The PDK used here is IHP SG13G2 with a modified .lib file: the timing, capacitance and power values were changed, while the .lef, .gds and wire RC files are unchanged. All results below are for the modified .lib, and differ from what the original PDK gives.

[src/rtl/shift_pkg.sv]
// Shared defaults, op encodings and the op-field type for the execute-stage shift unit.
package shift_pkg;

    localparam int DEF_DW = 32;
    localparam int DEF_SW = 5;
    localparam int DEF_RW = 5;

    typedef logic [2:0] op_t;

    localparam op_t OP_ROR  = 3'b000;
    localparam op_t OP_ROL  = 3'b001;
    localparam op_t OP_SRL  = 3'b010;
    localparam op_t OP_SLL  = 3'b011;
    localparam op_t OP_SRA  = 3'b100;
    localparam op_t OP_PASS = 3'b101;  // 101..111 all decode as PASS

endpackage

[src/rtl/shift_exec_stage_rotr_core.sv]
// Combinational DW-bit rotate-right by a SW-bit amount.
// Log-depth barrel: stage i rotates by 2**i when bit i of the amount is set.
module rotr_core #(
    parameter int DW = 32,
    parameter int SW = 5
) (
    input  logic [DW-1:0] a_i,
    input  logic [SW-1:0] k_i,
    output logic [DW-1:0] r_o
);

    logic [DW-1:0] acc;

    always_comb begin
        acc = a_i;
        for (int i = 0; i < SW; i++) begin
            if (k_i[i]) begin
                acc = (acc >> (1 << i)) | (acc << (DW - (1 << i)));
            end
        end
    end

    assign r_o = acc;

endmodule

[src/rtl/shift_exec_stage.sv]
// Two-stage valid/ready execute-stage shift/rotate unit with flush.
// S1 holds the decoded operands; the rotate core, masking and carry sit between S1 and S2.
module shift_exec_stage
    import shift_pkg::*;
#(
    parameter int DW = DEF_DW,
    parameter int SW = DEF_SW,
    parameter int RW = DEF_RW
) (
    input  logic          clk,
    input  logic          rst_n,
    input  logic          flush,
    input  logic          in_valid,
    output logic          in_ready,
    input  op_t           in_op,
    input  logic [DW-1:0] in_a,
    input  logic [SW-1:0] in_sh,
    input  logic [RW-1:0] in_rd,
    output logic          out_valid,
    input  logic          out_ready,
    output logic [DW-1:0] out_f,
    output logic [RW-1:0] out_rd,
    output logic          out_z,
    output logic          out_n,
    output logic          out_c,
    output logic          busy
);

    logic          s1_valid_q, s1_valid_d;
    op_t           s1_op_q,    s1_op_d;
    logic [DW-1:0] s1_a_q,     s1_a_d;
    logic [SW-1:0] s1_sh_q,    s1_sh_d;
    logic [RW-1:0] s1_rd_q,    s1_rd_d;

    logic          s2_valid_q, s2_valid_d;
    logic [DW-1:0] s2_f_q,     s2_f_d;
    logic [RW-1:0] s2_rd_q,    s2_rd_d;
    logic          s2_c_q,     s2_c_d;

    logic s1_adv, s2_adv;

    assign s2_adv   = !s2_valid_q || out_ready;
    assign s1_adv   = !s1_valid_q || s2_adv;
    assign in_ready = s1_adv;

    // ---------------- execute logic between S1 and S2 ----------------
    logic [SW:0]   neg_sh_w;
    logic [SW-1:0] neg_sh;
    logic [SW-1:0] sh_m1;
    logic [SW-1:0] rot_k;
    logic [DW-1:0] rot_r;
    logic [DW-1:0] ones;
    logic [DW-1:0] mask_r;
    logic [DW-1:0] mask_l;
    logic [DW-1:0] f_calc;
    logic          c_calc;

    // Left shifts/rotates reuse the right rotator with amount (DW - SH) mod DW.
    assign neg_sh_w = (SW+1)'(DW) - {1'b0, s1_sh_q};
    assign neg_sh   = neg_sh_w[SW-1:0];
    assign sh_m1    = s1_sh_q - SW'(1);
    assign rot_k    = (s1_op_q == OP_ROL || s1_op_q == OP_SLL) ? neg_sh : s1_sh_q;
    assign ones     = '1;
    assign mask_r   = ones >> s1_sh_q;
    assign mask_l   = ones << s1_sh_q;

    rotr_core #(
        .DW (DW),
        .SW (SW)
    ) u_rotr (
        .a_i (s1_a_q),
        .k_i (rot_k),
        .r_o (rot_r)
    );

    always_comb begin
        f_calc = s1_a_q;
        c_calc = 1'b0;
        case (s1_op_q)
            OP_ROR: begin
                f_calc = rot_r;
                c_calc = rot_r[DW-1];
            end
            OP_ROL: begin
                f_calc = rot_r;
                c_calc = rot_r[0];
            end
            OP_SRL: begin
                f_calc = rot_r & mask_r;
                c_calc = s1_a_q[sh_m1];
            end
            OP_SLL: begin
                f_calc = rot_r & mask_l;
                c_calc = s1_a_q[neg_sh];
            end
            OP_SRA: begin
                f_calc = (rot_r & mask_r) | (s1_a_q[DW-1] ? ~mask_r : '0);
                c_calc = s1_a_q[sh_m1];
            end
            default: begin
                f_calc = s1_a_q;
                c_calc = 1'b0;
            end
        endcase
        // A zero shift never moves a bit out, whatever the op.
        if (s1_sh_q == '0) begin
            c_calc = 1'b0;
        end
    end

    // ---------------- next-state ----------------
    always_comb begin
        s1_valid_d = s1_valid_q;
        s1_op_d    = s1_op_q;
        s1_a_d     = s1_a_q;
        s1_sh_d    = s1_sh_q;
        s1_rd_d    = s1_rd_q;
        s2_valid_d = s2_valid_q;
        s2_f_d     = s2_f_q;
        s2_rd_d    = s2_rd_q;
        s2_c_d     = s2_c_q;

        if (s1_adv) begin
            s1_valid_d = in_valid;
            if (in_valid) begin
                s1_op_d = in_op;
                s1_a_d  = in_a;
                s1_sh_d = in_sh;
                s1_rd_d = in_rd;
            end
        end
        if (s2_adv) begin
            s2_valid_d = s1_valid_q;
            if (s1_valid_q) begin
                s2_f_d  = f_calc;
                s2_rd_d = s1_rd_q;
                s2_c_d  = c_calc;
            end
        end
        if (flush) begin
            s1_valid_d = 1'b0;
            s2_valid_d = 1'b0;
        end
    end

    always_ff @(posedge clk or negedge rst_n) begin
        if (!rst_n) begin
            s1_valid_q <= 1'b0;
            s1_op_q    <= OP_ROR;
            s1_a_q     <= '0;
            s1_sh_q    <= '0;
            s1_rd_q    <= '0;
            s2_valid_q <= 1'b0;
            s2_f_q     <= '0;
            s2_rd_q    <= '0;
            s2_c_q     <= 1'b0;
        end else begin
            s1_valid_q <= s1_valid_d;
            s1_op_q    <= s1_op_d;
            s1_a_q     <= s1_a_d;
            s1_sh_q    <= s1_sh_d;
            s1_rd_q    <= s1_rd_d;
            s2_valid_q <= s2_valid_d;
            s2_f_q     <= s2_f_d;
            s2_rd_q    <= s2_rd_d;
            s2_c_q     <= s2_c_d;
        end
    end

    // Z/N come from the registered result; gating with valid keeps them low out of reset.
    assign out_valid = s2_valid_q;
    assign out_f     = s2_f_q;
    assign out_rd    = s2_rd_q;
    assign out_c     = s2_c_q;
    assign out_z     = s2_valid_q && (s2_f_q == '0);
    assign out_n     = s2_valid_q && s2_f_q[DW-1];
    assign busy      = s1_valid_q | s2_valid_q;

endmodule

[config.mk]
export PLATFORM = ihp-sg13g2
export DESIGN_NAME = shift_exec_stage
export DESIGN_NICKNAME = d
export VERILOG_FILES = /design/src/rtl/shift_pkg.sv /design/src/rtl/shift_exec_stage_rotr_core.sv /design/src/rtl/shift_exec_stage.sv
export SDC_FILE = /design/constraint.sdc
export NUM_CORES = 1
export LEC_CHECK = 0
export BUFFER_PORTS_ARGS = -buffer_cell sg13g2_buf_2
export CORE_UTILIZATION = 56
export CTS_CLUSTER_SIZE = 7
export DETAILED_ROUTE_END_ITERATION = 7
export LIB_FILES = /design/modified/sg13g2_stdcell_typ_1p20V_25C.lib
export MAX_ROUTING_LAYER = Metal4
export PLACE_DENSITY = 0.81
export REMOVE_ABC_BUFFERS = 1
export SLEW_MARGIN = 10
export SYNTH_ARGS = -nofsm -noshare
export SYNTH_HDL_FRONTEND = slang
export SYNTH_SLANG_ARGS = --single-unit
[constraint.sdc]
create_clock -name clk -period 2.2 [get_ports clk]
set_clock_uncertainty 0.2 [all_clocks]
set_input_delay 0.44 -clock clk [delete_from_list [all_inputs] [get_ports clk]]
set_output_delay 0.44 -clock clk [all_outputs]
set_load 0.05 [all_outputs]
[ihp-sg13g2_excerpts/config.mk]
# Excerpt of ihp-sg13g2/config.mk
# A value set with ?= is a default, which the design's own settings replace.
export DONT_USE_CELLS += \
sg13g2_lgcp_1 \
sg13g2_sighold \
sg13g2_slgcp_1 \
sg13g2_dfrbp_2
export MIN_ROUTING_LAYER    ?= Metal2
export MAX_ROUTING_LAYER    ?= Metal5
[ihp-sg13g2_excerpts/tech.lef]
# Excerpt of ihp-sg13g2/lef/sg13g2_tech.lef
LAYER Metal2
  TYPE ROUTING ;
  DIRECTION VERTICAL ;
  PITCH 0.48 ;
  WIDTH 0.20 ;
END Metal2
LAYER Metal3
  TYPE ROUTING ;
  DIRECTION HORIZONTAL ;
  PITCH 0.42 ;
  WIDTH 0.20 ;
END Metal3
LAYER Metal4
  TYPE ROUTING ;
  DIRECTION VERTICAL ;
  PITCH 0.48 ;
  WIDTH 0.20 ;
END Metal4
LAYER Metal5
  TYPE ROUTING ;
  DIRECTION HORIZONTAL ;
  PITCH 0.42 ;
  WIDTH 0.20 ;
END Metal5
# Excerpt of ihp-sg13g2/lef/sg13g2_stdcell.lef
SITE CoreSite
  CLASS CORE ;
  SIZE 0.48 BY 3.78 ;
END CoreSite
[ihp-sg13g2_excerpts/setRC.tcl]
# Excerpt of ihp-sg13g2/setRC.tcl
# kohm/um and pF/um, for estimates until the routed wires are extracted.
set_layer_rc -layer Metal2 -resistance 2.53519E-03 -capacitance 1.69121E-04
set_layer_rc -layer Metal3 -resistance 1.54329E-03 -capacitance 1.82832E-04
set_layer_rc -layer Metal4 -resistance 6.31424E-04 -capacitance 1.66454E-04
set_layer_rc -layer Metal5 -resistance 6.84051E-04 -capacitance 8.57431E-05
set_wire_rc -signal -resistance 2.07259E-03 -capacitance 1.73072E-04
set_wire_rc -clock -resistance 2.48603E-03 -capacitance 1.44812E-04
[ihp-sg13g2_excerpts/modified/cells.lib]
/* modified .lib: these are not the original PDK's values */
/* An excerpt, not the whole library; the values are the modified ones that the flow read. Cells:
   for some kinds of gate, the type with the most instances after synthesis of run 1. Some cells of
   the worst setup path after layout of run 1 are included. Some of that path's arcs have their
   delay table, with only the index points near the path's slews and loads. Of an arc's conditions,
   only those that set its delay on the path are kept. The other tables are samples, cut to their
   first index points. Other cells, attributes and tables are omitted. */
/* /design/modified/sg13g2_stdcell_typ_1p20V_25C.lib (modified) */
library (sg13g2_stdcell_typ_1p20V_25C) {
  delay_model : table_lookup;
  capacitive_load_unit (1,pf);
  leakage_power_unit : "1pW";
  time_unit : "1ns";
  voltage_unit : "1V";
  input_threshold_pct_fall : 50;
  input_threshold_pct_rise : 50;
  nom_voltage : 1.2;
  output_threshold_pct_fall : 50;
  output_threshold_pct_rise : 50;
  slew_lower_threshold_pct_fall : 20;
  slew_lower_threshold_pct_rise : 20;
  slew_upper_threshold_pct_fall : 80;
  slew_upper_threshold_pct_rise : 80;
  power_lut_template (POWER_7x7ds1) {
    variable_1 : input_transition_time;
    variable_2 : total_output_net_capacitance;
  }
  lu_table_template (TIMING_DELAY_7x7ds1) {
    variable_1 : input_net_transition;
    variable_2 : total_output_net_capacitance;
  }
  power_lut_template (passive_POWER_7x1ds1) {
    variable_1 : input_transition_time;
  }
  cell (sg13g2_a21oi_1) {
    area : 9.072;
    cell_leakage_power : 84.713;
    pin (Y) {
      direction : "output";
      function : "!((A1*A2)+B1)";
      max_capacitance : 0.3;
    }
    pin (A1) {
      direction : "input";
      capacitance : 0.002381;
      rise_capacitance : 0.00235888;
      fall_capacitance : 0.00240312;
    }
    pin (A2) {
      direction : "input";
      capacitance : 0.0024091;
      rise_capacitance : 0.0024457;
      fall_capacitance : 0.0023725;
    }
    pin (B1) {
      direction : "input";
      capacitance : 0.00227385;
      rise_capacitance : 0.00232955;
      fall_capacitance : 0.00221815;
    }
  }
  cell (sg13g2_a22oi_1) {
    area : 10.8486;
    pin (Y) {
      direction : "output";
      function : "!((A1*A2)+(B1*B2))";
      max_capacitance : 0.3;
      timing () {
        related_pin : "B2";
        timing_sense : negative_unate;
        timing_type : combinational;
        when : "(A1 * !A2)";
        cell_fall (TIMING_DELAY_7x7ds1) {
          index_1 ("0.0186, 0.0966");
          index_2 ("0.001, 0.0234");
          values ( \
            "0.0311424, 0.115657", \
            "0.0538653, 0.153377" \
          );
        }
      }
    }
    pin (A1) {
      direction : "input";
      capacitance : 0.00245185;
      rise_capacitance : 0.00243365;
      fall_capacitance : 0.00247005;
    }
    pin (A2) {
      direction : "input";
      capacitance : 0.0024456;
      rise_capacitance : 0.00248618;
      fall_capacitance : 0.00240502;
    }
    pin (B1) {
      direction : "input";
      capacitance : 0.00239992;
      rise_capacitance : 0.00250829;
      fall_capacitance : 0.00229155;
    }
    pin (B2) {
      direction : "input";
      capacitance : 0.00238216;
      rise_capacitance : 0.00243224;
      fall_capacitance : 0.00233208;
    }
  }
  cell (sg13g2_and2_1) {
    area : 9.072;
    cell_leakage_power : 185.774;
    pin (X) {
      direction : "output";
      function : "(A*B)";
      max_capacitance : 0.3;
      timing () {
        related_pin : "A";
        timing_sense : positive_unate;
        timing_type : combinational;
        cell_rise (TIMING_DELAY_7x7ds1) {
          index_1 ("0.0186, 0.0966, 0.174");
          index_2 ("0.001, 0.0234, 0.039");
          values ( \
            "0.0616567, 0.125626, 0.16627", \
            "0.0915931, 0.156468, 0.197041", \
            "0.111238, 0.176881, 0.217665" \
          );
        }
      }
    }
    pin (A) {
      direction : "input";
      capacitance : 0.00213575;
      rise_capacitance : 0.00213727;
      fall_capacitance : 0.00213422;
    }
    pin (B) {
      direction : "input";
      capacitance : 0.00213034;
      rise_capacitance : 0.00217518;
      fall_capacitance : 0.0020855;
    }
  }
  cell (sg13g2_buf_1) {
    area : 7.2576;
    cell_leakage_power : 100.388;
    pin (X) {
      direction : "output";
      function : "A";
      max_capacitance : 0.3;
      timing () {
        related_pin : "A";
        timing_sense : positive_unate;
        timing_type : combinational;
        cell_rise (TIMING_DELAY_7x7ds1) {
          index_1 ("0.174, 0.3294");
          index_2 ("0.039, 0.0648, 0.108");
          values ( \
            "0.265785, 0.354986, 0.504", \
            "0.305271, 0.394068, 0.542908" \
          );
        }
      }
    }
    pin (A) {
      direction : "input";
      capacitance : 0.00248973;
      rise_capacitance : 0.002522;
      fall_capacitance : 0.00245746;
    }
  }
  cell (sg13g2_dfrbpq_1) {
    area : 48.9888;
    cell_leakage_power : 755.564;
    pin (Q) {
      direction : "output";
      function : "IQ";
      max_capacitance : 0.3;
      timing () {
        related_pin : "CLK";
        timing_sense : non_unate;
        timing_type : rising_edge;
        cell_fall (TIMING_DELAY_7x7ds1) {
          index_1 ("0.0186, 0.0966");
          index_2 ("0.039, 0.0648");
          values ( \
            "0.212046, 0.261747", \
            "0.244995, 0.29467" \
          );
        }
      }
    }
    pin (CLK) {
      direction : "input";
      capacitance : 0.0026312;
      rise_capacitance : 0.00282088;
      fall_capacitance : 0.00240989;
      internal_power () {
        rise_power (passive_POWER_7x1ds1) {
          index_1 ("0.0186, 0.0966, 0.174");
          values ( \
            "0.0157969, 0.0152445, 0.0152823" \
          );
        }
      }
    }
    pin (D) {
      direction : "input";
      capacitance : 0.00134864;
      rise_capacitance : 0.00133905;
      fall_capacitance : 0.00135823;
    }
    pin (RESET_B) {
      direction : "input";
      capacitance : 0.00483233;
      rise_capacitance : 0.00484176;
      fall_capacitance : 0.00482446;
    }
    ff (IQ,IQN) {
      clear : "RESET_B'";
      clocked_on : "CLK";
      next_state : "D";
    }
  }
  cell (sg13g2_inv_1) {
    area : 5.4432;
    cell_leakage_power : 46.6224;
    pin (Y) {
      direction : "output";
      function : "!(A)";
      max_capacitance : 0.3;
      timing () {
        related_pin : "A";
        timing_sense : negative_unate;
        timing_type : combinational;
        cell_rise (TIMING_DELAY_7x7ds1) {
          index_1 ("0.0186, 0.0966, 0.174");
          index_2 ("0.001, 0.0234, 0.039");
          values ( \
            "0.0213873, 0.0882928, 0.133262", \
            "0.0414267, 0.132474, 0.179236", \
            "0.0514377, 0.167471, 0.219686" \
          );
        }
      }
    }
    pin (A) {
      direction : "input";
      capacitance : 0.00226529;
      rise_capacitance : 0.00230617;
      fall_capacitance : 0.00222441;
    }
  }
  cell (sg13g2_mux2_1) {
    area : 18.144;
    cell_leakage_power : 226.632;
    pin (X) {
      direction : "output";
      function : "(!S*A0)+(S*A1)";
      max_capacitance : 0.3;
      timing () {
        related_pin : "S";
        timing_sense : negative_unate;
        timing_type : combinational;
        when : "(A0 * !A1)";
        cell_fall (TIMING_DELAY_7x7ds1) {
          index_1 ("0.174, 0.3294, 0.6408");
          index_2 ("0.001, 0.0234");
          values ( \
            "0.179737, 0.241012", \
            "0.208117, 0.26948", \
            "0.249628, 0.311012" \
          );
        }
      }
      internal_power () {
        related_pin : "S";
        rise_power (POWER_7x7ds1) {
          index_1 ("0.0186, 0.0966, 0.174");
          index_2 ("0.001, 0.0234");
          values ( \
            "0.0110737, 0.011538", \
            "0.0109622, 0.011403", \
            "0.0109242, 0.0112786" \
          );
        }
      }
    }
    pin (A0) {
      direction : "input";
      capacitance : 0.00225225;
      rise_capacitance : 0.00228664;
      fall_capacitance : 0.00221784;
    }
    pin (A1) {
      direction : "input";
      capacitance : 0.00233653;
      rise_capacitance : 0.00237079;
      fall_capacitance : 0.00230228;
    }
    pin (S) {
      direction : "input";
      capacitance : 0.00409075;
      rise_capacitance : 0.00412824;
      fall_capacitance : 0.00405326;
    }
  }
  cell (sg13g2_nand2_1) {
    area : 7.2576;
    cell_leakage_power : 69.0588;
    pin (Y) {
      direction : "output";
      function : "!(A*B)";
      max_capacitance : 0.3;
      timing () {
        related_pin : "A";
        timing_sense : negative_unate;
        timing_type : combinational;
        cell_rise (TIMING_DELAY_7x7ds1) {
          index_1 ("0.0186, 0.0966");
          index_2 ("0.001, 0.0234");
          values ( \
            "0.0195375, 0.0746999", \
            "0.0375868, 0.111381" \
          );
        }
      }
    }
    pin (A) {
      direction : "input";
      capacitance : 0.00308795;
      rise_capacitance : 0.00313257;
      fall_capacitance : 0.00304332;
    }
    pin (B) {
      direction : "input";
      capacitance : 0.00318659;
      rise_capacitance : 0.00331275;
      fall_capacitance : 0.00306041;
    }
  }
  cell (sg13g2_nor2_1) {
    area : 7.2576;
    cell_leakage_power : 101.996;
    pin (Y) {
      direction : "output";
      function : "!(A+B)";
      max_capacitance : 0.3;
    }
    pin (A) {
      direction : "input";
      capacitance : 0.00325353;
      rise_capacitance : 0.00322303;
      fall_capacitance : 0.00328402;
    }
    pin (B) {
      direction : "input";
      capacitance : 0.00312339;
      rise_capacitance : 0.00320226;
      fall_capacitance : 0.00304451;
    }
  }
  cell (sg13g2_nor2_2) {
    area : 10.8864;
    pin (Y) {
      direction : "output";
      function : "!(A+B)";
      max_capacitance : 0.3;
      timing () {
        related_pin : "B";
        timing_sense : negative_unate;
        timing_type : combinational;
        cell_rise (TIMING_DELAY_7x7ds1) {
          index_1 ("0.0186, 0.0966, 0.174, 0.3294");
          index_2 ("0.001, 0.0234, 0.039");
          values ( \
            "0.03572, 0.114215, 0.166721", \
            "0.0593226, 0.153228, 0.206914", \
            "0.0714679, 0.185855, 0.244289", \
            "0.0883113, 0.235747, 0.30669" \
          );
        }
      }
    }
    pin (A) {
      direction : "input";
      capacitance : 0.00620955;
      rise_capacitance : 0.00616063;
      fall_capacitance : 0.00625847;
    }
    pin (B) {
      direction : "input";
      capacitance : 0.00599662;
      rise_capacitance : 0.0061537;
      fall_capacitance : 0.00583954;
    }
  }
  cell (sg13g2_o21ai_1) {
    area : 9.072;
    cell_leakage_power : 116.509;
    pin (Y) {
      direction : "output";
      function : "!((A1+A2)*B1)";
      max_capacitance : 0.3;
      timing () {
        related_pin : "B1";
        timing_sense : negative_unate;
        timing_type : combinational;
        when : "(!A1 * A2)";
        cell_rise (TIMING_DELAY_7x7ds1) {
          index_1 ("0.0186, 0.0966, 0.174");
          index_2 ("0.001, 0.0234, 0.039");
          values ( \
            "0.032502, 0.12879, 0.193627", \
            "0.0619901, 0.182597, 0.248844", \
            "0.0775153, 0.227478, 0.299151" \
          );
        }
      }
      internal_power () {
        related_pin : "B1";
        rise_power (POWER_7x7ds1) {
          index_1 ("0.0186, 0.0966");
          index_2 ("0.001, 0.0234, 0.039");
          values ( \
            "0.00236481, 0.00308194, 0.00307129", \
            "0.00215065, 0.00275236, 0.00280677" \
          );
        }
      }
    }
    pin (A1) {
      direction : "input";
      capacitance : 0.00310183;
      rise_capacitance : 0.00318705;
      fall_capacitance : 0.00301661;
    }
    pin (A2) {
      direction : "input";
      capacitance : 0.00307335;
      rise_capacitance : 0.00324534;
      fall_capacitance : 0.00290137;
    }
    pin (B1) {
      direction : "input";
      capacitance : 0.00295286;
      rise_capacitance : 0.00303565;
      fall_capacitance : 0.00287007;
    }
  }
  cell (sg13g2_or2_1) {
    area : 9.072;
    cell_leakage_power : 142.47;
    pin (X) {
      direction : "output";
      function : "(A+B)";
      max_capacitance : 0.3;
    }
    pin (A) {
      direction : "input";
      capacitance : 0.00214781;
      rise_capacitance : 0.00213959;
      fall_capacitance : 0.00215603;
    }
    pin (B) {
      direction : "input";
      capacitance : 0.00199849;
      rise_capacitance : 0.0020436;
      fall_capacitance : 0.00195338;
    }
  }
  cell (sg13g2_or3_1) {
    area : 12.7008;
    pin (X) {
      direction : "output";
      function : "(A+B+C)";
      max_capacitance : 0.3;
      timing () {
        related_pin : "B";
        timing_sense : positive_unate;
        timing_type : combinational;
        cell_fall (TIMING_DELAY_7x7ds1) {
          index_1 ("0.0966, 0.174, 0.3294");
          index_2 ("0.001, 0.0234");
          values ( \
            "0.242222, 0.358867", \
            "0.274612, 0.393709", \
            "0.324176, 0.448431" \
          );
        }
      }
    }
    pin (A) {
      direction : "input";
      capacitance : 0.00225698;
      rise_capacitance : 0.00226618;
      fall_capacitance : 0.00224778;
    }
    pin (B) {
      direction : "input";
      capacitance : 0.00219904;
      rise_capacitance : 0.00223101;
      fall_capacitance : 0.00216707;
    }
    pin (C) {
      direction : "input";
      capacitance : 0.00209068;
      rise_capacitance : 0.00217447;
      fall_capacitance : 0.0020069;
    }
  }
  cell (sg13g2_xnor2_1) {
    area : 14.5152;
    cell_leakage_power : 144.128;
    pin (Y) {
      direction : "output";
      function : "!(A^B)";
      max_capacitance : 0.3;
    }
    pin (A) {
      direction : "input";
      capacitance : 0.00573423;
      rise_capacitance : 0.00576808;
      fall_capacitance : 0.00570037;
    }
    pin (B) {
      direction : "input";
      capacitance : 0.00519008;
      rise_capacitance : 0.0052118;
      fall_capacitance : 0.00516835;
    }
  }
  cell (sg13g2_xor2_1) {
    area : 14.5152;
    pin (X) {
      direction : "output";
      function : "(A^B)";
      max_capacitance : 0.3;
      timing () {
        related_pin : "A";
        timing_sense : non_unate;
        timing_type : combinational;
        cell_rise (TIMING_DELAY_7x7ds1) {
          index_1 ("0.0186, 0.0966, 0.174");
          index_2 ("0.0234, 0.039");
          values ( \
            "0.2002, 0.295085", \
            "0.234955, 0.330148", \
            "0.264212, 0.360201" \
          );
        }
      }
    }
    pin (A) {
      direction : "input";
      capacitance : 0.00586018;
      rise_capacitance : 0.00592992;
      fall_capacitance : 0.00579042;
    }
    pin (B) {
      direction : "input";
      capacitance : 0.00523832;
      rise_capacitance : 0.00532111;
      fall_capacitance : 0.00515554;
    }
  }
}
Results with the modified .lib:
Cells and area after synthesis of run 1, for the excerpt's cell types
- instances and area (library cell ; count ; area of all instances (sq um)):
    mux2_1 ; 175 ; 3175.2
    dfrbpq_1 ; 85 ; 4164.0
    o21ai_1 ; 81 ; 734.8
    nand2_1 ; 73 ; 529.8
    a21oi_1 ; 60 ; 544.3
    buf_1 ; 44 ; 319.3
    nor2_1 ; 43 ; 312.1
    inv_1 ; 42 ; 228.6
    a22oi_1 ; 39 ; 423.1
    and2_1 ; 10 ; 90.7
    or2_1 ; 7 ; 63.5
    xnor2_1 ; 6 ; 87.1
    nor2_2 ; 5 ; 54.4
    or3_1 ; 3 ; 38.1
    xor2_1 ; 2 ; 29.0
    other types (21) ; 187 ; 3093.6
    all cells ; 862 ; 13887.8

Cell delays on the worst setup path of the routed design of run 1
Loads are pin plus wire capacitance. Wire resistance can move a delay away from a plain table lookup.
- kind: reg-to-reg
- launch clock arrival: 0.3973 ns
- arc by arc (library cell ; pins ; transitions ; input wire delay (ns) ; slew at the input (ns) ; fanout ; load capacitance (pF) ; cell delay (ns)):
    dfrbpq_1 ; CLK to Q ; rise to fall ; 0.0000 ; 0.0386 ; 8 ; 0.0566 ; 0.2538
    or3_1 ; B to X ; fall to fall ; 0.0008 ; 0.1544 ; 2 ; 0.0163 ; 0.3470
    nor2_2 ; B to Y ; fall to rise ; 0.0003 ; 0.1176 ; 2 ; 0.0111 ; 0.1073
    nor2_2 ; B to Y ; rise to fall ; 0.0001 ; 0.0877 ; 2 ; 0.0136 ; 0.0716
    xor2_1 ; A to X ; fall to rise ; 0.0001 ; 0.0474 ; 5 ; 0.0330 ; 0.2709
    buf_1 ; A to X ; rise to rise ; 0.0006 ; 0.3062 ; 6 ; 0.0406 ; 0.3049
    mux2_1 ; S to X ; rise to fall ; 0.0002 ; 0.2126 ; 2 ; 0.0094 ; 0.2097
    mux2_1 ; A0 to X ; fall to fall ; 0.0001 ; 0.0487 ; 1 ; 0.0127 ; 0.1380
    o21ai_1 ; B1 to Y ; fall to rise ; 0.0002 ; 0.0581 ; 1 ; 0.0030 ; 0.0569
    a22oi_1 ; B2 to Y ; rise to fall ; 0.0000 ; 0.0889 ; 1 ; 0.0057 ; 0.0724
- arrival time: 2.2323 ns
- required time: 2.2911 ns
- path slack: 0.0588 ns

Results with the modified .lib:
==> run_results.csv, run 1 <==
group,metric,value,unit
synth,yosysSeqAreaShare,30.0,%
clocking,clock-sinks,85,
drt,drt-vias-per-instance,7.28,
layout,design_area,0.0163,mm2
timing,hold_viol_final,0,
worst_setup_path,cp_cell_sequence,"or3_1 -> nor2_2 -> nor2_2 -> xor2_1 -> buf_1 -> mux2_1 -> mux2_1 -> o21ai_1 -> a22oi_1",
synth,synthesis.area,0.0139,mm2
worst_setup_path,rrSetupSlack,60,ps
timing,fin_crit,2140,ps
worst_setup_path,critPathCapture,"out_f[29]$_DFFE_PN0P_",
clocking,cts_tree,"done",
drt,wire_per_inst,34.1,um
drt,postRouteAntennaNets,0,
grt,antenna_found_initial,0,
worst_setup_path,cpLargestDelayFamily,"simple AND/OR/NAND/NOR gates",
clocking,clockRootBuffer,"buf_8",
grt,grt_pass1_vias,7638,
floorplan,initial_core_util,57.1,%
grt,use_metal4,1.33,%
power,cellPowerDensity,582,mW/mm2
worst_setup_path,startpoint,"s1_sh_q[1]$_DFFE_PN0P_",
synth,ys_ff_latch,85,
worst_setup_path,worstPathArrival,2230,ps
placed_design,placement.io_buffers,92,
floorplan,dieWidth,192,um
drt,vias,7827,
layout,diodes,0,
worst_setup_path,critical_path.max_stage_delay,350,ps
floorplan,num_rows,41,
grt,gr-usage-metal3,21.3,%
timing,worst_slew_pin_slew,317,ps
layout,most-common-layout-cells,"mux2_1 (175), buf_2 (127), buf_1 (125), dfrbpq_1 (84), o21ai_1 (81)",
worst_setup_path,cp.required,2290,ps
drt,wl_metal3,16800,um
worst_setup_path,cp_num_buf_inv,1,
worst_setup_path,r2r_end,"out_f[29]$_DFFE_PN0P_",
floorplan,io-pin-count,93,
worst_setup_path,critPathMaxFanout,8,
worst_hold_path,holdCritPathClass,"in2reg",
floorplan,fp.dieArea,0.0371,mm2
worst_setup_path,r2r-start,"s1_sh_q[1]$_DFFE_PN0P_",
power,irDropWorstVdd,10.2,mV
job,maxCapViolCount,0,
floorplan,tapCellCount,0,
worst_setup_path,endpoint_kind,"flip-flop",
timing,relSlewSlack,87.3,%
grt,grt_max_degree,17,
timing,setup_viol,0,
synth,ys_warn_count,1,
run_status,violations,"max-fanout violations",
floorplan,die_h,192,um
clocking,h-tree-depth,4,
drt,drc,0,
power,power,9.49,mW
worst_setup_path,cp_slowest_cell,"or3_1",
drt,first_pass_iters,5,
layout,num-nets-final,1116,
grt,grt_pass1_wl,54200,um
drt,totalWireLength,36700,um
grt,grt_use_metal2,30.1,%
worst_setup_path,cp_num_cells,9,
drt,metal4_length,3700,um
run_status,status,"finished with violations",
placed_design,post-dp-hpwl,28800,um
timing,slew_violations,0,
synth,ys_types,36,
clocking,cts_buffers,17,
layout,final_common_cell,"mux2_1",
timing,drv_fanout,1,
power,leakage,665,nW
placed_design,place_congestion,0.787,
synth,synth_cells,862,
worst_setup_path,worstSetupPathType,"reg2reg",
timing,tns,0,ps
placed_design,placed_area,0.0150,mm2
clocking,ctsLongestPathBuffers,2,
worst_setup_path,startpoint_type,"flip-flop",
grt,grt-busiest-layer,"Metal2",
floorplan,fp.coreArea,0.0243,mm2
drt,drt_iter0_drc,720,
clocking,clk_latency,400,ps
layout,syn2layout_area_growth,17.5,%
worst_setup_path,reg2reg_depth,9,
grt,grt_usage,17.9,%
timing,post-route-period-util,97.3,%
layout,drive_gt1_share,16.1,%
grt,overflow,0,
timing,clock.fmax,0.467,GHz
drt,metal2_length,16200,um
synth,avgSynthCellArea,16.1,um2
clocking,path_clk_slew,40,ps
-- state kept, by name (all words and copies together) (netlist names) --
| name | count |
|---|---|
| out_rd | 5 |
| out_f | 32 |
| out_valid | 1 |
| s1_a_q | 32 |
| out_c | 1 |
| s1_op_q | 3 |
| s1_sh_q | 5 |
| s1_rd_q | 5 |
| s1_valid_q | 1 |
-- power breakdown --
part / total [mW] / switching [mW] / internal (mW)
clock: 2.48 / 0.507 / 1.98
sequential: 3.74 / 0.235 / 3.51
combinational: 3.27 / 1.56 / 1.71
total: 9.49 / 2.30 / 7.19
-- worst register-to-register path: cells and delay by family, from the launching register on --
family / cells / stage delay, ps
buffers and inverters: 1 / 310
AND/OR/NAND/NOR: 3 / 530
flip-flops: 1 / 250
multiplexers: 2 / 350
AO/OA/AOI/OAI: 2 / 130
XOR/XNOR: 1 / 270
-- how the worst min path moves through the flow --
stage | start | end | slack (ps) | cells after the start
2_1_floorplan | s1_valid_q$_DFFE_PN0P_ | out_valid$_DFFE_PN0P_ | 60 | 2
3_3_place_gp | out_f[2]$_DFFE_PN0P_ | out_f[2]$_DFFE_PN0P_ | 50 | 2
3_5_place_dp | out_f[2]$_DFFE_PN0P_ | out_f[2]$_DFFE_PN0P_ | 60 | 2
4_1_cts | in_a[15] | s1_a_q[15]$_DFFE_PN0P_ | 3 | 2
5_1_grt | in_a[27] | s1_a_q[27]$_DFFE_PN0P_ | -9 | 2
6_report | in_a[28] | s1_a_q[28]$_DFFE_PN0P_ | 30 | 2
-- Yosys cell counts (all sizes together) --
library cell	instances	share of area, %
inv	42	1.6
a221oi	30	3.1
and3	2	0.18
nand2b	24	1.6
a21oi	61	4.0
and4	1	0.10
buf	87	7.1
nor2b	7	0.48
nor2	48	2.6
or2	7	0.46
mux2	175	23
nor4	11	0.94
nor3	16	1.1
mux4	29	8.0
dfrbpq	85	30
nand4	3	0.24
o21ai	81	5.3
or3	3	0.27
xnor2	6	0.63
nand3b	1	0.091
a22oi	39	3.0
nand3	10	0.65
nand2	73	3.8
a21o	9	0.82
xor2	2	0.21
and2	10	0.65
-- cell type report --
type | count | area (um2)
clock buffer | 28 | 849
fill | 1159 | 8010
inverter | 42 | 229
multi-input combinational | 648 | 8550
sequential | 85 | 4170
timing repair buffer | 272 | 2520
-- cell families after synthesis --
family	Yosys count	synth area share [%]
XOR/XNOR	8	0.836
AND/OR/NAND/NOR	216	13.3
multiplexers	204	30.8
flip-flops	85	30.0
buffers and inverters	129	8.75
AO/OA/AOI/OAI	220	16.3
-- timing repair --
item	CTS	global route
hold buffers	1	17
pin swaps	1	7
gates resized for setup	6	18
setup buffers	3	6
hold endpoints to repair	2	17
setup endpoints to repair	7	24
-- metrics by stage --
stage | instances | setup WS, ps | hold slack, ps | utilization (%)
detailed placement | 1020 | -36.8 | 55.2 | 61.5
CTS | 1052 | 8.10 | 3.26 | 65.3
finish | 1075 | 58.7 | 27.0 | 67.1
floorplan | 775 | -1360 | 60.7 | -
global route | 1075 | -42.0 | -8.57 | 67.1
global placement | 1019 | 106 | 54.4 | 61.4
-- metal layers --
layer / vias to the layer above / share of wire (%)
Metal5: - / 0
Metal4: 0 / 10
Metal3: 543 / 46
Metal2: 3620 / 44
Metal1: 3664 / -
Note: power is estimated with default switching activity, not from simulation.
==> run 2, diff against run 1 <==
--- a/config.mk
+++ b/config.mk
@@ -6,6 +6,7 @@
 export NUM_CORES = 1
 export LEC_CHECK = 0
 export BUFFER_PORTS_ARGS = -buffer_cell sg13g2_buf_2
+export CORE_MARGIN = 18
 export CORE_UTILIZATION = 56
 export CTS_CLUSTER_SIZE = 7
 export DETAILED_ROUTE_END_ITERATION = 7
Results with the modified .lib:
==> run 2 against run 1 <==
  * The flow still finishes with violations (max-fanout violations)
  * Non-clock buffer count is 27 lower
  * Clock-buffer cell count unchanged
  * Setup slack gained 39 ps
  * Core utilization down 1.1 points
  * Final cell count decreased by 2.5%
  * Via count decreased by 0.34%
  * Routed wire length down 1.8%
  * Die area rose by 1.0%
  * Global-route usage fell by 0.26 points
  * Register-to-register slack better by 60 ps
==> run_results.csv, run 2 (synthesis gave the netlist of run 1 again) <==
group,metric,value,unit
run_status,status,"finished with violations",
run_status,violations,"max-fanout violations",
floorplan,initial_core_util,57.1,%
worst_setup_path,worstPathArrival,1460,ps
drt,postRouteAntennaNets,0,
timing,relSlewSlack,86.4,%
timing,worst_slew_pin_slew,342,ps
floorplan,die_h,193,um
floorplan,fp.dieArea,0.0374,mm2
clocking,ctsLongestPathBuffers,2,
floorplan,dieWidth,193,um
worst_setup_path,cp.required,1560,ps
power,p_int,7.12,mW
placed_design,post-dp-hpwl,28600,um
floorplan,tapCellCount,0,
power,p_comb_share,33.8,%
placed_design,dp_slack,80.9,ps
grt,overflow,0,
drt,drt_iter0_drc,742,
drt,vias,7800,
layout,final_cell_count_no_fill,1048,
timing,hold_viol_final,0,
worst_setup_path,endpoint_kind,"output pin",
worst_setup_path,startpoint_type,"flip-flop",
clocking,cts_tree,"done",
timing,slew_violations,0,
placed_design,place_congestion,0.755,
clocking,h-tree-depth,4,
clocking,clk_latency,410,ps
timing,fin_ws,97.3,ps
placed_design,placement.io_buffers,92,
power,irDropWorstVdd,11.8,mV
layout,most-common-layout-cells,"mux2_1 (175), buf_2 (124), buf_1 (114), dfrbpq_1 (84), o21ai_1 (81)",
drt,first_pass_iters,5,
power,p_sw,2.29,mW
drt,drc,0,
drt,wire_per_inst,34.4,um
placed_design,dp_cells,1011,
timing,post-route-period-util,95.6,%
grt,grt_usage,17.6,%
timing,fin_crit,2100,ps
timing,setup_viol,0,
timing,hold_slack,25.6,ps
layout,num-nets-final,1089,
worst_setup_path,worstSetupPathType,"reg2out",
clocking,clockRootBuffer,"buf_8",
grt,antenna_found_initial,0,
timing,rsz0062_at_grt,"false",
grt,grt_pass1_wl,53600,um
layout,seqCellArea,0.00417,mm2
floorplan,num_rows,41,
layout,fill_cells,1174,
worst_setup_path,critPathMaxFanout,3,
power,leakage,677,nW
worst_hold_path,holdCritPathClass,"in2reg",
layout,syn2layout_area_growth,15.5,%
clocking,clock-sinks,85,
clocking,path_clk_slew,40,ps
power,cellPowerDensity,587,mW/mm2
drt,totalWireLength,36000,um
layout,drive_gt1_share,16.0,%
power,pwr-share-seq,39.7,%
layout,diodes,0,
power,p_sw_share,24.3,%
timing,drv_fanout,1,
layout,multi_input_area,0.00855,mm2
power,power_frac_clock,26.5,%
job,maxCapViolCount,0,
timing,tns,0,ps
floorplan,io-pin-count,93,
layout,final_common_cell,"mux2_1",
clocking,cts_buffers,17,
grt,grt_pass1_vias,7467,
floorplan,fp.coreArea,0.0243,mm2
timing,clock.fmax,0.476,GHz
drt,drt-vias-per-instance,7.44,
grt,grt_max_degree,17,
power,power,9.41,mW
-- run 2: changes by cell type in the layout (fill, tap and decap cells not counted), sizes merged --
| cell | previous run | this run |
|---|---|---|
| dlygate4sd3 | 18 | 7 |
| buf | 282 | 266 |
-- run 2: final cells by class --
cell class / count / share of cell area [%]
multi-input cells: 648 / 53.3
inverters: 42 / 1.43
repair buffers: 245 / 14.0
clock buffers: 28 / 5.30
flip-flops and latches: 85 / 26.0
-- run 2: final timing paths --
kind | from | end | slack (ps) | depth (start not counted)
max reg2reg | s1_sh_q[1]$_DFFE_PN0P_ | out_f[9]$_DFFE_PN0P_ | 120 | 11
max | out_f[11]$_DFFE_PN0P_ | out_z | 100 | 5
min reg2reg | s1_rd_q[4]$_DFFE_PN0P_ | s1_rd_q[4]$_DFFE_PN0P_ | 80 | 1
max in group asynchronous | rst_n | s1_a_q[27]$_DFFE_PN0P_ | 1140 | 3
min | in_a[22] | s1_a_q[22]$_DFFE_PN0P_ | 30 | 2
min in group asynchronous | rst_n | out_f[27]$_DFFE_PN0P_ | 90 | 1
-- run 2: per-stage QoR --
stage	area [um2]	utilization, %
floorplan	12900	-
global placement	15000	61.5
detailed placement	15000	61.5
CTS	15900	65.3
global route	16000	65.9
finish	16000	65.9
-- run 2: critical path, stage by stage (launching register included) --
cell      delay (ps)
dfrbpq_1         180
nor4_1           200
buf_2            170
nand4_1          140
nor4_2           190
buf_8            180
-- run 2: power by group through the flow --
stage | logic [mW] | clock network (mW) | registers, mW
final | 3.18 | 2.49 | 3.74
after global routing | 3.35 | 2.58 | 3.77
after CTS | 3.10 | 2.51 | 3.72
after detailed placement | 3.08 | 0 | 3.75
after global placement | 3.03 | 0 | 3.74
after floorplan | 1.76 | 0 | 4.10
-- run 2: what timing repair did --
item                                   in CTS  in global routing
pin swaps                                   0                  3
endpoints found under the hold margin       3                  4
gates resized for setup                     2                 15
setup endpoints to repair                   1                  5
setup buffers                               0                  2
hold buffers                                3                  4
-- run 2: metal layers --
layer	wire length, um	track usage (%)	part of all wire [%]	vias to the layer above
Metal1	-	-	-	3605
Metal2	16400	31.0	46	3648
Metal3	16300	20.4	45	547
Metal5	0	-	0	-
Metal4	3310	0.729	9.2	0
==> run 3, diff against run 2 <==
--- a/config.mk
+++ b/config.mk
@@ -5,10 +5,10 @@
 export SDC_FILE = /design/constraint.sdc
 export NUM_CORES = 1
 export LEC_CHECK = 0
+export ABC_AREA = 1
 export BUFFER_PORTS_ARGS = -buffer_cell sg13g2_buf_2
 export CORE_MARGIN = 18
 export CORE_UTILIZATION = 56
-export CTS_CLUSTER_SIZE = 7
 export DETAILED_ROUTE_END_ITERATION = 7
 export LIB_FILES = /design/modified/sg13g2_stdcell_typ_1p20V_25C.lib
 export MAX_ROUTING_LAYER = Metal4
==> constraint.sdc (replaced) <==
create_clock -name clk -period 2.45 [get_ports clk]
set_clock_uncertainty 0.2 [all_clocks]
set_input_delay 0.49 -clock clk [delete_from_list [all_inputs] [get_ports clk]]
set_output_delay 0.49 -clock clk [all_outputs]
set_load 0.05 [all_outputs]
Results with the modified .lib:
==> run 3 against run 2 <==
  * The flow still finishes with violations (max-fanout violations)
  * Global-route usage up 0.23 points
  * Clock-buffer cell count did not move
  * Flip-flop and latch count unchanged
  * Setup slack better by 93 ps
  * Synthesized cell count is 17% higher
  * First-iteration DRC count grew 3.9%
  * Hold slack improved by 42 ps
  * Sequential share of layout area is 2.6 points higher
  * Sequential power down 14%
  * Routed wire length decreased by 5.0%
==> run_results.csv, run 3 <==
group,metric,value,unit
grt,antenna_found_initial,0,
power,cellPowerDensity,527,mW/mm2
layout,syn2layout_area_growth,11.9,%
synth,ys_types,29,
drt,first_pass_iters,4,
power,irDropWorstVdd,16.7,mV
grt,grt_pass1_vias,7659,
power,power_frac_clock,29.3,%
timing,slew_violations,0,
worst_setup_path,r2r-start,"s1_sh_q[1]$_DFFE_PN0P_",
clocking,clk_latency,410,ps
grt,grt_max_degree,17,
layout,drive_gt1_share,15.8,%
clocking,h-tree-depth,4,
timing,drv_fanout,1,
floorplan,io-pin-count,93,
layout,most-common-layout-cells,"nand2_1 (244), nand3_1 (151), buf_2 (112), buf_1 (97), dfrbpq_1 (85)",
synth,synth_flop_cell,"dfrbpq_1",
power,p_comb_share,28.7,%
power,p_sw,1.98,mW
worst_setup_path,worstPathArrival,1570,ps
timing,rsz0062_at_grt,"false",
clocking,cts_buffers,17,
clocking,clock-sinks,85,
timing,worst_slew_pin_slew,330,ps
synth,avgSynthCellArea,12.9,um2
worst_setup_path,worstSetupPathType,"reg2out",
synth,synth_most_common_cell,"nand2_1",
run_status,violations,"max-fanout violations",
worst_setup_path,cp.required,1760,ps
grt,grt_usage,17.9,%
drt,drt_iter0_drc,771,
power,leakage,641,nW
synth,ys_warn_count,1,
drt,postRouteAntennaNets,0,
placed_design,placement.io_buffers,92,
worst_setup_path,critPathMaxFanout,3,
grt,grt_pass1_wl,52000,um
layout,diodes,0,
power,power,7.69,mW
floorplan,tapCellCount,0,
floorplan,fp.dieArea,0.0356,mm2
timing,hold_slack,67.7,ps
layout,fin_util,63.4,%
worst_setup_path,startpoint,"out_f[8]$_DFFE_PN0P_",
floorplan,num_rows,40,
floorplan,initial_core_util,56.6,%
synth,yosysSeqAreaShare,32.0,%
floorplan,dieWidth,189,um
worst_hold_path,holdCritPathClass,"reg2reg",
clocking,postCtsSetupBuffers,0,
timing,post-route-period-util,92.2,%
synth,synth.top_cell.area_share,32.0,%
synth,synthTopCellsByCount,"nand2_1 (244), nand3_1 (151), dfrbpq_1 (85)",
power,p_sw_share,25.7,%
clocking,clockRootBuffer,"buf_8",
drt,wire_per_inst,29.1,um
timing,fin_crit,2260,ps
timing,relSlewSlack,86.9,%
grt,overflow,0,
worst_setup_path,endpoint_kind,"output pin",
clocking,ctsLongestPathBuffers,2,
layout,final_common_cell,"nand2_1",
synth,synth_cells,1009,
floorplan,fp.coreArea,0.0230,mm2
power,pwr-share-seq,42.0,%
clocking,cts_tree,"done",
worst_hold_path,hold_depth,2,
placed_design,place_congestion,0.765,
floorplan,die_h,189,um
synth,yosysTopAreaCell,"dfrbpq_1",
drt,vias,7796,
drt,drt-vias-per-instance,6.63,
clocking,path_clk_slew,40,ps
synth,synth_area_leaders,"dfrbpq_1 (32%), nand2_1 (14%), nand3_1 (11%)",
drt,drc,0,
job,maxCapViolCount,0,
worst_hold_path,hp-start,"out_c$_DFFE_PN0P_",
timing,hold_viol_final,0,
run_status,status,"finished with violations",
worst_setup_path,reg2reg_depth,12,
synth,ys_ff_latch,85,
power,p_int,5.71,mW
synth,synthesis.area,0.0130,mm2
worst_setup_path,startpoint_type,"flip-flop",
drt,totalWireLength,34200,um
timing,tns,0,ps
timing,clock.fmax,0.443,GHz
layout,num-nets-final,1216,
timing,setup_viol,0,
placed_design,post-dp-hpwl,28300,um
## run 3: cell types whose count changed in the layout (fill, tap and decap cells not counted), sizes merged, moves of 15 or more
cell and change:
buf -39, nor3 -15, and2 +16, a21oi +21, nand3 +141, a22oi -21
nand2 +188, mux4 -29, inv +50, mux2 -119, o21ai -38, nor2 +16
## run 3: per-stage QoR
step / cells / cell area [um2] / worst slack [ps]
final: 1175 / 14600 / 190
after floorplan: 947 / 12100 / -61.3
after CTS: 1175 / 14600 / 155
after global routing: 1175 / 14600 / 56.8
after detailed placement: 1146 / 13700 / 452
after global placement: 1146 / 13700 / 485
## run 3: cell type report
| class | instances | area [um2] |
|---|---|---|
| fillers | 1290 | 8430 |
| multi-input cells | 770 | 7310 |
| flip-flops and latches | 85 | 4160 |
| repair buffers | 200 | 1650 |
| clock buffers | 28 | 849 |
| inverters | 92 | 604 |
## run 3: worst paths after layout
check | to | slack [ps]
setup / recovery | out_z | 190
hold / removal | out_c$_DFFE_PN0P_ | 70
setup reg to reg | out_f[2]$_DFFE_PN0P_ | 400
hold reg to reg | out_c$_DFFE_PN0P_ | 70
max in group asynchronous | s1_rd_q[0]$_DFFE_PN0P_ | 1310
min in group asynchronous | s1_a_q[3]$_DFFE_PN0P_ | 150
## run 3: metal layers
| metal | part of all wire [%] | wire length [um] | up-vias | global-route usage (%) |
|---|---|---|---|---|
| Metal3 | 47 | 16000 | 532 | 20.9 |
| Metal4 | 11 | 3610 | 0 | 1.10 |
| Metal1 | - | - | 3774 | - |
| Metal5 | 0 | 0 | - | - |
| Metal2 | 43 | 14600 | 3490 | 30.7 |
## run 3: kinds of logic (layout without fill, tap and decap cells)
| group | after synthesis | in the layout | synth area share [%] |
|---|---|---|---|
| flip-flops | 85 | 85 | 32.0 |
| AO/OA/AOI/OAI | 174 | 174 | 14.3 |
| buffers and inverters | 154 | 320 | 12.0 |
| AND/OR/NAND/NOR | 540 | 540 | 34.0 |
| multiplexers | 56 | 56 | 7.80 |
## run 3: power groups by stage
stage	clock network [mW]	registers [mW]	logic, mW
after floorplan	0	3.48	1.13
final	2.25	3.23	2.20
after detailed placement	0	3.26	2.14
after CTS	2.27	3.23	2.15
after global placement	0	3.25	2.12
after global routing	2.33	3.26	2.36
## run 3: timing repair
action,CTS,global route
setup endpoints to repair,0,0
hold endpoints to repair,2,0
hold buffers,1,0
resized for setup,0,0
## run 3: critical path, stage by stage (launching register included)
cell and delay, ps:
dfrbpq_1 170, nor4_1 250, and2_1 140, and2_1 100, nand4_1 80, nor4_1 190
buf_2 260
